`src/rtl/window_loader.sv`:
```
// Write-side loader for the N*N window RAM: streams pixels in over valid/ready,
// then holds the completed window until the read side reports it consumed.
module window_loader #(
  parameter int N       = 8,
  parameter int bitSize = 6,
  parameter int PIXEL_W = 8
) (
  input  logic               clk,
  input  logic               rst,
  input  logic               in_valid,
  input  logic [PIXEL_W-1:0] in_pixel,
  output logic               in_ready,
  input  logic               read_done,
  input  logic               flush,
  output logic               mem_we,
  output logic [bitSize:0]   mem_addr,
  output logic [PIXEL_W-1:0] mem_wdata,
  output logic               window_ready,
  output logic [bitSize:0]   fill_count,
  output logic [15:0]        window_count
);

  localparam logic [bitSize:0] LAST_ADDR  = (bitSize+1)'(N*N-1);
  localparam logic [bitSize:0] FULL_COUNT = (bitSize+1)'(N*N);

  typedef enum logic {
    S_FILL,
    S_HOLD
  } state_t;

  state_t             r_state;
  state_t             w_state_next;
  logic [bitSize:0]   r_wr_addr;
  logic [bitSize:0]   r_fill_count;
  logic [15:0]        r_window_count;
  logic               r_mem_we;
  logic [bitSize:0]   r_mem_addr;
  logic [PIXEL_W-1:0] r_mem_wdata;
  logic               w_accept;
  logic               w_last;

  assign in_ready     = (r_state == S_FILL);
  assign w_accept     = in_valid & in_ready;
  assign w_last       = w_accept & (r_wr_addr == LAST_ADDR);

  // HOLD is entered on the same edge that registers the final write, so
  // window_ready rises together with mem_we for the last pixel.
  assign window_ready = (r_state == S_HOLD);
  assign mem_we       = r_mem_we;
  assign mem_addr     = r_mem_addr;
  assign mem_wdata    = r_mem_wdata;
  assign fill_count   = r_fill_count;
  assign window_count = r_window_count;

  always_ff @(posedge clk or posedge rst) begin
    if (rst) r_state <= S_FILL;
    else     r_state <= w_state_next;
  end

  always_comb begin
    w_state_next = r_state;
    if (flush) begin
      w_state_next = S_FILL;
    end else begin
      case (r_state)
        S_FILL:  if (w_last)    w_state_next = S_HOLD;
        S_HOLD:  if (read_done) w_state_next = S_FILL;
        default: w_state_next = S_FILL;
      endcase
    end
  end

  always_ff @(posedge clk or posedge rst) begin
    if (rst) begin
      r_wr_addr      <= '0;
      r_fill_count   <= '0;
      r_window_count <= '0;
      r_mem_we       <= 1'b0;
      r_mem_addr     <= '0;
      r_mem_wdata    <= '0;
    end else begin
      r_mem_we <= w_accept & ~flush;
      if (flush) begin
        r_wr_addr    <= '0;
        r_fill_count <= '0;
      end else if (w_accept) begin
        r_mem_addr  <= r_wr_addr;
        r_mem_wdata <= in_pixel;
        if (w_last) begin
          r_wr_addr      <= '0;
          r_fill_count   <= FULL_COUNT;
          r_window_count <= r_window_count + 16'd1;
        end else begin
          r_wr_addr    <= r_wr_addr + 1'b1;
          r_fill_count <= r_fill_count + 1'b1;
        end
      end else if ((r_state == S_HOLD) && read_done) begin
        r_fill_count <= '0;
      end
    end
  end

endmodule

```
`config.mk`:
```
export PLATFORM = asap7
export DESIGN_NAME = window_loader
export DESIGN_NICKNAME = d
export VERILOG_FILES = /design/src/rtl/window_loader.sv
export SDC_FILE = /design/constraint.sdc
export NUM_CORES = 1
export LEC_CHECK = 0
export ABC_AREA = 1
export BUFFER_PORTS_ARGS = -buffer_cell BUFx2_ASAP7_75t_R
export CORE_MARGIN = 1
export CORE_UTILIZATION = 25
export CORNER = TC
export CTS_CLUSTER_DIAMETER = 20
export DETAILED_ROUTE_END_ITERATION = 6
export GPL_ROUTABILITY_DRIVEN = 0
export GPL_TIMING_DRIVEN = 1
export PLACE_DENSITY_LB_ADDON = 0.25
export SYNTH_ARGS = -nofsm -noshare
export SYNTH_HDL_FRONTEND = slang
export SYNTH_SLANG_ARGS = --single-unit
```
`constraint.sdc`:
```
# times in ps, capacitances in fF
create_clock -name clk -period 214 [get_ports clk]
set_input_delay 42.8 -clock clk [delete_from_list [all_inputs] [get_ports clk]]
set_output_delay 42.8 -clock clk [all_outputs]
set_load 1 [all_outputs]
```
==> impl_metrics.env, run 1 <==
export IMPL_run_status="finished, violations left"
export IMPL_violations="setup timing"
export IMPL_max_cap_violations=0
export IMPL_yosys_area_top_type="DFFASRHQNx1"
export IMPL_postSynthRegisterBits=47
export IMPL_grt_util_all_layers=0.05276
export IMPL_hold_path_startpoint="in_pixel[2]"
export IMPL_dp_worst_setup_slack_ps=-16.49
export IMPL_worst_setup_path_startpoint="window_count[6]"
export IMPL_drt_antenna_violating_nets=0
export IMPL_drt_total_wl_um=795
export IMPL_starting_density_of_the_core=0.2575
export IMPL_synthTopCellsByCount="50 x INVx1, 47 x DFFASRHQNx1, 31 x NOR2x1"
export IMPL_timing_critical_path_to="window_count[6]"
export IMPL_worst_slew_pin_slew_ps=92.37
export IMPL_layout_area_overhead_vs_synth_pct=55.08
export IMPL_floorplan_die_width_um=14.17
export IMPL_setup_ws_ps=-15.04
export IMPL_detailedRoute_firstIterationViolations=79
export IMPL_clock_latency_ps=58
export IMPL_dr_pass1_iters=4
export IMPL_synthesis_area_um2=37.00
export IMPL_hp_class="in2reg"
export IMPL_synth_cells=252
export IMPL_clock_fmax_ghz=4.366
export IMPL_rsz0062_at_grt="yes"
export IMPL_yosys_cell_count_top_type="INVx1"
export IMPL_floorplan_die_area_um2=200.7
export IMPL_setup_worst_path_class="reg2out"
export IMPL_fp_coreArea_um2=143.7
export IMPL_via_count=2751
export IMPL_placement_cell_area_um2=50.34
export IMPL_reg2reg_slack_ps=-10
export IMPL_synthDistinctLibCells=30
export IMPL_grt_max_degree=24
export IMPL_drc_errors=0
export IMPL_port_buffer_count=53
export IMPL_final_cell_area_um2=57.39
export IMPL_clock_tree_buffer_depth=2
export IMPL_cts_reportedPaths_clkPinSlew_ps=26
export IMPL_vdd_ir_drop_worst_mv=2.828
export IMPL_syn_area_per_cell_um2=0.1468
export IMPL_insertedDiodeCount=0
export IMPL_netlist_top_cells_area="DFFASRHQNx1 48%, NOR2x1 7.3%, INVx1 5.9%"
export IMPL_power_per_cell_area_nw_per_um2=6830
export IMPL_synthArstFlopShare=1.000
export IMPL_finalHoldViolCount=0
export IMPL_reg_to_reg_startpoint="r_wr_addr[1]"
export IMPL_slew_headroom=0.7113
export IMPL_timing_final_crit_share=1.070
export IMPL_critical_path_startpoint_type="flip-flop"
export IMPL_worst_r2r_endpoint="window_count[2]"
export IMPL_floorplan_io_pins=54
export IMPL_sequential_share_of_the_synthesized_area=0.4815
export IMPL_final_design_utilization=0.3994
export IMPL_first_global_vias=2890
export IMPL_wl_m4_um=47
export IMPL_finalSetupViolations=33
export IMPL_dieHeight_um=14.17
export IMPL_critPathRequiredTime_ps=171
export IMPL_synth_ff_type="DFFASRHQNx1"
export IMPL_cts_inserted_buffers=5
export IMPL_hold_slack_ps=4.022
export IMPL_endpoint_kind="primary output"
export IMPL_minimum_clock_period_ps=229.0
export IMPL_fin_tns_setup_ps=-211.4
export IMPL_wire_length_of_the_first_global_routing_pass_mm=1.341
export IMPL_post_route_skew_ps=3.737
export IMPL_power_static_leakage_uw=0.05760
export IMPL_synth_warning_count=1
export IMPL_grt_overflow_total=0
export IMPL_wl_per_cell_um=1.461
export IMPL_finalMaxSlewViolations=0
export IMPL_dp_final_hpwl_um=595.3
export IMPL_placement_rows=44
export IMPL_drt_m2_wl_um=295
export IMPL_wl_m3_um=405
export IMPL_vias_per_cell=5.057
export IMPL_r2r_worst_path_cells=6
export IMPL_h_tree_depth=2
export IMPL_finalNetCount=470
export IMPL_worstPathArrival_ps=186
export IMPL_clock_sink_count=47
export IMPL_proportion_of_netlist_area_held_by_the_largest_area_contributor=0.4815
export IMPL_root_buffer="BUFx4"
export IMPL_drive_above_1_share=0.5219
export IMPL_path_max_fanout=4
export IMPL_tritoncts="done"
[flip-flops by register name, summed over array words and instances, names as in the netlist]
signal	cells
fill_count	7
mem_wdata	8
r_wr_addr	7
mem_addr	7
window_ready	1
window_count	16
mem_we	1
[power by group]
group / internal (uW) / switching [uW]
clock: 47.4 / 77.9
combinational: 36.2 / 39.8
sequential: 186 / 4.51
[through the flow]
step	instances	power, uW
floorplan	298	241.0
global placement	487	266.9
detailed placement	487	267.0
CTS	532	396.8
global route	544	410.3
finish	544	391.9
[kinds of logic (layout without fill, tap and decap cells)]
| family | after synthesis | count (layout) | synth area share |
|---|---|---|---|
| AO/OA/AOI/OAI | 46 | 46 | 0.1348 |
| buffers and inverters | 59 | 217 | 0.07841 |
| other | 1 | 47 | 0.001182 |
| AND/OR/NAND/NOR | 85 | 85 | 0.2427 |
| XOR/XNOR | 14 | 14 | 0.06147 |
| flip-flops | 47 | 47 | 0.4815 |
[cells in the final DEF, fill, tap and decap left out, drive strengths merged, types with 3 or more instances in the layout]
cell         n
OAI21        8
NOR3         4
NOR2        35
OAI22        5
DFFASRHQN   47
NAND3        8
AO32         3
AND3         3
TIEHI       47
OR3          3
XOR2        13
NAND2       19
INV         53
OA21         3
AOI21        7
AND2        13
BUF        164
AO21        18
[how the worst min path moves through the flow]
stage / slack (ps) / cells past startpoint / endpoint
2_1_floorplan: 51 / 1 / mem_wdata[0]
3_3_place_gp: 60 / 1 / mem_addr[1]
3_5_place_dp: 58 / 1 / mem_addr[1]
4_1_cts: 1 / 2 / mem_wdata[6]
5_1_grt: 0.2 / 2 / mem_wdata[6]
6_report: 4 / 2 / mem_wdata[2]
[timing repair]
action	in CTS	in global routing
hold endpoints to repair	1	3
endpoints found under the setup margin	60	57
resized for setup	43	15
setup buffers	41	9
pin swaps	16	9
hold buffers	1	3
[layout make-up]
type                    instances  area, um2
flip-flops and latches         47      17.82
tie cells                      47      2.056
multi-input cells             145      17.54
well taps                      88      2.566
clock buffers                   6     0.5832
inverters                      53      2.654
fillers                       741      86.31
repair buffers                158      14.17
[per-layer routing]
layer,GRT usage,vias to the layer above,part of all wire
M1,-,1124,-
M2,0.1071,1474,0.37
M3,0.1122,110,0.51
M4,0.01631,43,0.059
M5,0.02039,0,0.057
M6,0,0,0
M7,0,-,0
[critical path: stages, from the launching register on]
cell and delay (ps):
DFFASRHQNx1 78, BUFx3 29, INVx2 6, BUFx3 15
Power figures use the tool's default switching activity.
==> inputs of run 2 (changes only) <==
Clock period 214 ps to 260 ps, I/O delays scaled along.
==> impl_metrics.env, run 2 (same netlist as run 1, synthesis figures left out) <==
export IMPL_fin_tns_setup_ps=0
export IMPL_vdd_ir_drop_worst_mv=2.243
export IMPL_layout_area_overhead_vs_synth_pct=28.21
export IMPL_wl_per_cell_um=1.523
export IMPL_power_frac_comb=0.155
export IMPL_starting_density_of_the_core=0.2575
export IMPL_floorplan_die_area_um2=200.7
export IMPL_power_sequential_fraction=0.470
export IMPL_drt_m2_wl_um=288
export IMPL_vias_per_cell=5.244
export IMPL_grt_util_all_layers=0.04553
export IMPL_drc_errors=0
export IMPL_post_route_skew_ps=3.568
export IMPL_layout_cells_non_filler=459
export IMPL_setup_worst_path_class="reg2reg"
export IMPL_worst_slew_pin_slew_ps=79.75
export IMPL_h_tree_depth=2
export IMPL_endpoint_kind="flip-flop"
export IMPL_minimum_clock_period_ps=250.6
export IMPL_fin_total_pwr_uw=336.2
export IMPL_via_count=2407
export IMPL_power_switching_fraction=0.3225
export IMPL_finalMaxSlewViolations=0
export IMPL_placement_cell_area_um2=46.31
export IMPL_netSwitchingPower_uw=108.4
export IMPL_clock_latency_ps=59
export IMPL_wire_length_of_the_first_global_routing_pass_mm=1.147
export IMPL_grt_overflow_total=0
export IMPL_clock_fmax_ghz=3.990
export IMPL_placed_instances=448
export IMPL_timing_final_crit_share=0.9640
export IMPL_hp_class="in2async"
export IMPL_cts_reportedPaths_clkPinSlew_ps=28
export IMPL_slew_headroom=0.7508
export IMPL_final_cell_mix="53 x BUFx2, 49 x INVx1, 47 x DFFASRHQNx1, 47 x TIEHIx1, 31 x NOR2x1"
export IMPL_run_status="completed"
export IMPL_insertedDiodeCount=0
export IMPL_mostFrequentLayoutCell="BUFx2"
export IMPL_max_cap_violations=0
export IMPL_fp_coreArea_um2=143.7
export IMPL_drt_total_wl_um=699
export IMPL_drt_antenna_violating_nets=0
export IMPL_largest_register_ffs=16
export IMPL_pwr_share_clk=0.375
export IMPL_tritoncts="done"
export IMPL_finalHoldViolCount=0
export IMPL_rsz0062_at_grt="no"
export IMPL_dr_pass1_iters=3
export IMPL_n_fill_cell=734
export IMPL_critPathRequiredTime_ps=303
export IMPL_worstPathArrival_ps=294
export IMPL_power_per_cell_area_nw_per_um2=7086
export IMPL_clock_sink_count=47
export IMPL_grt_max_degree=31
export IMPL_dp_final_hpwl_um=552.9
export IMPL_floorplan_io_pins=54
export IMPL_cell_internal_pwr_uw=227.7
export IMPL_first_global_vias=2457
export IMPL_power_static_leakage_uw=0.03554
export IMPL_wl_m4_um=40
export IMPL_finalNetCount=383
export IMPL_root_buffer="BUFx4"
export IMPL_path_max_fanout=5
export IMPL_final_cell_area_um2=47.44
export IMPL_floorplan_die_width_um=14.17
export IMPL_detailedRoute_firstIterationViolations=17
export IMPL_finalSetupViolations=0
export IMPL_port_buffer_count=53
export IMPL_wl_m3_um=333
export IMPL_cts_inserted_buffers=5
export IMPL_placement_rows=44
export IMPL_drive_above_1_share=0.3235
export IMPL_clock_tree_buffer_depth=2
export IMPL_critical_path_startpoint_type="flip-flop"
export IMPL_dieHeight_um=14.17
==> run 2: changes by cell type in the layout (fill, tap and decap cells not counted), moves of 3 or more <==
cell and change:
BUFx3 -87, BUFx2 +12, NAND2x1 +7, NAND3x1 +3, INVx1 +17, INVx2 -16, BUFx6f -12, NAND2x2 -7
NOR2x1 +4, NOR2x2 -4, NAND3x2 -3
==> run 2: cell type report <==
type	count	area, um2	area share
tap	88	2.566	0.05409
clock buffer	6	0.6853	0.01444
multi-input combinational	145	16.24	0.3423
clock inverter	2	0.1895	0.003995
sequential	47	17.82	0.3755
inverter	53	2.391	0.05040
timing repair buffer	71	5.497	0.1159
tie	47	2.056	0.04333
==> run 2: worst paths after layout <==
path                       cells after the start               end  slack (ps)             from
max reg2reg                                    6   window_count[9]           9  window_count[0]
min                                            2  window_count[15]           3              rst
min reg2reg                                    1       mem_addr[0]          58      mem_addr[0]
max                                            6   window_count[9]           9  window_count[0]
max in group asynchronous                      3      mem_wdata[5]         180              rst
min in group clk                               2      mem_wdata[4]           9      in_pixel[4]
==> run 2: critical path: stages (launching register included) <==
cell,delay (ps)
DFFASRHQNx1,77
NOR2x2,29
NAND2x1,25
NOR2x1,21
NAND2x1,27
NOR2x2,20
XOR2x2,35
==> run 2: layer usage <==
| metal | vias up | global-route usage | share of wire |
|---|---|---|---|
| M1 | 955 | - | - |
| M2 | 1333 | 0.09972 | 0.41 |
| M3 | 78 | 0.08809 | 0.48 |
| M4 | 41 | 0.01430 | 0.057 |
| M5 | 0 | 0.02102 | 0.053 |
| M6 | 0 | 0 | 0 |
| M7 | - | 0 | 0 |
==> run 2: through the flow <==
step / setup WS [ps] / utilization / hold slack, ps
2_1_floorplan: 9.801 / - / 56.16
3_3_place_gp: 12.71 / 0.3222 / 58.41
3_5_place_dp: 11.48 / 0.3222 / 58.81
4_1_cts: 1.951 / 0.3283 / 4.039
5_1_grt: 0.09931 / 0.3302 / 4.603
6_report: 9.359 / 0.3302 / 3.193
==> run 2: timing repair <==
action,CTS,global route
setup endpoints to repair,0,3
hold buffers,0,0
setup buffers,0,3
gates resized for setup,0,0
==> run 2: power by group through the flow <==
stage	registers [uW]	logic (uW)	clock network, uW
finish	158	52.2	126
global route	158	55.8	137
CTS	158	52.7	131
detailed placement	163	52.5	0
global placement	163	52.5	0
floorplan	162	35.7	0
==> inputs of run 3 (changes only) <==
Settings changed: ABC_AREA 1 to 0, SLEW_MARGIN set to 10.
==> impl_metrics.env, run 3 <==
export IMPL_synth_compound_gate_area_share=0.1107
export IMPL_floorplan_io_pins=54
export IMPL_synth_cells=221
export IMPL_drc_errors=0
export IMPL_critical_path_cell_chain="OR3x1 > OR5x1 > BUFx3 > OR3x1 > XNOR2x2"
export IMPL_finalSetupViolations=5
export IMPL_fin_total_pwr_uw=333.9
export IMPL_critPathRequiredTime_ps=304
export IMPL_mostFrequentLayoutCell="BUFx2"
export IMPL_critPathSlowestCell="DFFASRHQNx1"
export IMPL_path_max_fanout=10
export IMPL_detailedRoute_firstIterationViolations=85
export IMPL_yosys_cell_count_top_type="DFFASRHQNx1"
export IMPL_finalHoldViolCount=0
export IMPL_synthesis_area_um2=33.45
export IMPL_final_design_utilization=0.3398
export IMPL_sequential_share_of_the_synthesized_area=0.5327
export IMPL_minimum_clock_period_ps=262.7
export IMPL_endpoint_kind="flip-flop"
export IMPL_crit_path_max_incr_delay_ps=65
export IMPL_via_count=2368
export IMPL_power_static_leakage_uw=0.03348
export IMPL_synthDistinctLibCells=24
export IMPL_power_per_cell_area_nw_per_um2=7534
export IMPL_timing_final_crit_share=1.010
export IMPL_synthTopCellsByCount="47 x DFFASRHQNx1, 44 x INVx1, 20 x OR3x1"
export IMPL_drt_antenna_violating_nets=0
export IMPL_worst_slew_pin_slew_ps=77.21
export IMPL_setup_worst_path_class="reg2reg"
export IMPL_finalNetCount=357
export IMPL_wl_per_cell_um=1.594
export IMPL_insertedDiodeCount=0
export IMPL_setup_ws_ps=-2.720
export IMPL_drt_total_wl_um=684
export IMPL_synth_warning_count=1
export IMPL_critical_path_startpoint_type="flip-flop"
export IMPL_violations="setup timing"
export IMPL_vdd_ir_drop_worst_mv=2.021
export IMPL_synthArstFlopShare=1.000
export IMPL_synth_ff_type="DFFASRHQNx1"
export IMPL_clock_latency_ps=58
export IMPL_slew_headroom=0.7587
export IMPL_floorplan_die_area_um2=184.0
export IMPL_grt_overflow_total=0
export IMPL_grt_max_degree=32
export IMPL_drive_above_1_share=0.3710
export IMPL_placed_instances=419
export IMPL_first_global_vias=2277
export IMPL_yosys_area_top_type="DFFASRHQNx1"
export IMPL_clock_sink_count=47
export IMPL_root_buffer="BUFx4"
export IMPL_wire_length_of_the_first_global_routing_pass_mm=1.097
export IMPL_synth_comb_area_leader="simple AND/OR/NAND/NOR gates"
export IMPL_cts_inserted_buffers=5
export IMPL_rsz0062_at_grt="yes"
export IMPL_layout_area_overhead_vs_synth_pct=32.52
export IMPL_worstPathArrival_ps=307
export IMPL_grt_util_all_layers=0.04642
export IMPL_dieHeight_um=13.57
export IMPL_syn_area_per_cell_um2=0.1513
export IMPL_dr_pass1_iters=3
export IMPL_hold_buffers=0
export IMPL_max_cap_violations=0
export IMPL_crit_top_cell="OR3x1"
export IMPL_synth_xor_area_share=0.08500
export IMPL_tritoncts="done"
export IMPL_finalMaxSlewViolations=0
export IMPL_run_status="finished, violations left"
export IMPL_postSynthRegisterBits=47
export IMPL_fp_coreArea_um2=130.4
export IMPL_netlist_top_cells_area="DFFASRHQNx1 53%, INVx1 5.8%, OR3x1 5.2%"
export IMPL_h_tree_depth=2
export IMPL_post_route_skew_ps=3.079
export IMPL_hp_class="in2async"
export IMPL_vias_per_cell=5.520
export IMPL_port_buffer_count=53
export IMPL_starting_density_of_the_core=0.2564
export IMPL_synthAdderAreaFrac=0
export IMPL_placement_rows=42
export IMPL_floorplan_die_width_um=13.57
export IMPL_largest_register_ffs=16
export IMPL_synth_simple_area_share=0.1905
export IMPL_final_cell_mix="53 x BUFx2, 47 x DFFASRHQNx1, 47 x TIEHIx1"
export IMPL_clock_tree_buffer_depth=2
export IMPL_cts_reportedPaths_clkPinSlew_ps=27
export IMPL_proportion_of_netlist_area_held_by_the_largest_area_contributor=0.5327
export IMPL_clock_fmax_ghz=3.806
export IMPL_dp_final_hpwl_um=512.5
export IMPL_dp_worst_setup_slack_ps=0.3525
export IMPL_layout_cells_non_filler=429
## run 3: cell count changes after synthesis, moves of 8 or more
cell / delta
AND2x2: -11
AO21x1: -13
NOR2x1: -28
OA21x2: +14
OR3x1: +17
OR4x1: +10
OR5x1: +10
XNOR2x1: +8
XOR2x2: -9
## run 3: final timing paths
kind,from,end,slack [ps],cells after the start
hold / removal,rst,mem_wdata[0],4,2
setup / recovery,r_wr_addr[3],window_count[1],-3,5
hold reg to reg,window_count[15],window_count[15],65,2
min in group clk,read_done,window_ready,20,3
setup reg to reg,r_wr_addr[3],window_count[1],-3,5
max in group asynchronous,rst,window_count[13],181,3
## run 3: logic make-up after synthesis
logic type | Yosys count
other | 1
buffers and inverters | 54
AOI/OAI and AO/OA | 35
DFF | 47
xor gates and xnor gates | 17
and+or+nand+nor | 67
## run 3: routing by layer
layer  part of all wire  vias to the layer above  wire, um  global-route usage
M7                    0                        -         0                   0
M6                    0                        0         0                   0
M5                0.018                        0        12            0.008268
M4                0.095                       21        65             0.02197
M3                 0.44                      119       302             0.08588
M2                 0.44                     1314       303              0.1121
M1                    -                      914         -                   -
## run 3: final cells by class
class | count | area [um2]
Clock buffer | 5 | 0.5103
Clock inverter | 3 | 0.2333
Fill cell | 667 | 86.11
Inverter | 45 | 1.997
Multi-Input combinational cell | 119 | 12.95
Sequential cell | 47 | 17.82
Tap cell | 84 | 2.449
Tie cell | 47 | 2.056
Timing Repair Buffer | 79 | 6.313
## run 3: per-stage QoR
step | setup TNS, ps | area, um2 | hold WS (ps)
after global routing | -97.57 | 44.32 | 4.265
after CTS | -0.4786 | 44.12 | 4.677
after detailed placement | 0 | 43.38 | 66.07
after floorplan | -63.86 | 35.59 | 66.01
after global placement | 0 | 43.38 | 66.31
final | -7.462 | 44.32 | 3.850
## run 3: repair_timing
item                       CTS  global route
setup endpoints to repair    1            17
setup buffers                0             1
resized for setup            0             2
gates cloned                 0             1
## run 3: critical path, delay by kind of cell, from the launching register on
| family | cells | cell delay, ps |
|---|---|---|
| buffers and inverters | 1 | 34 |
| AND/OR/NAND/NOR | 3 | 119 |
| flip-flops | 1 | 65 |
| XOR/XNOR | 1 | 30 |
## run 3: power by group
part / total (uW) / leakage, uW / internal [uW] / switching, uW
clock network: 112 / 0.000853 / 40.1 / 71.8
logic: 65.4 / 0.0253 / 30.0 / 35.3
registers: 157 / 0.00737 / 153 / 3.53
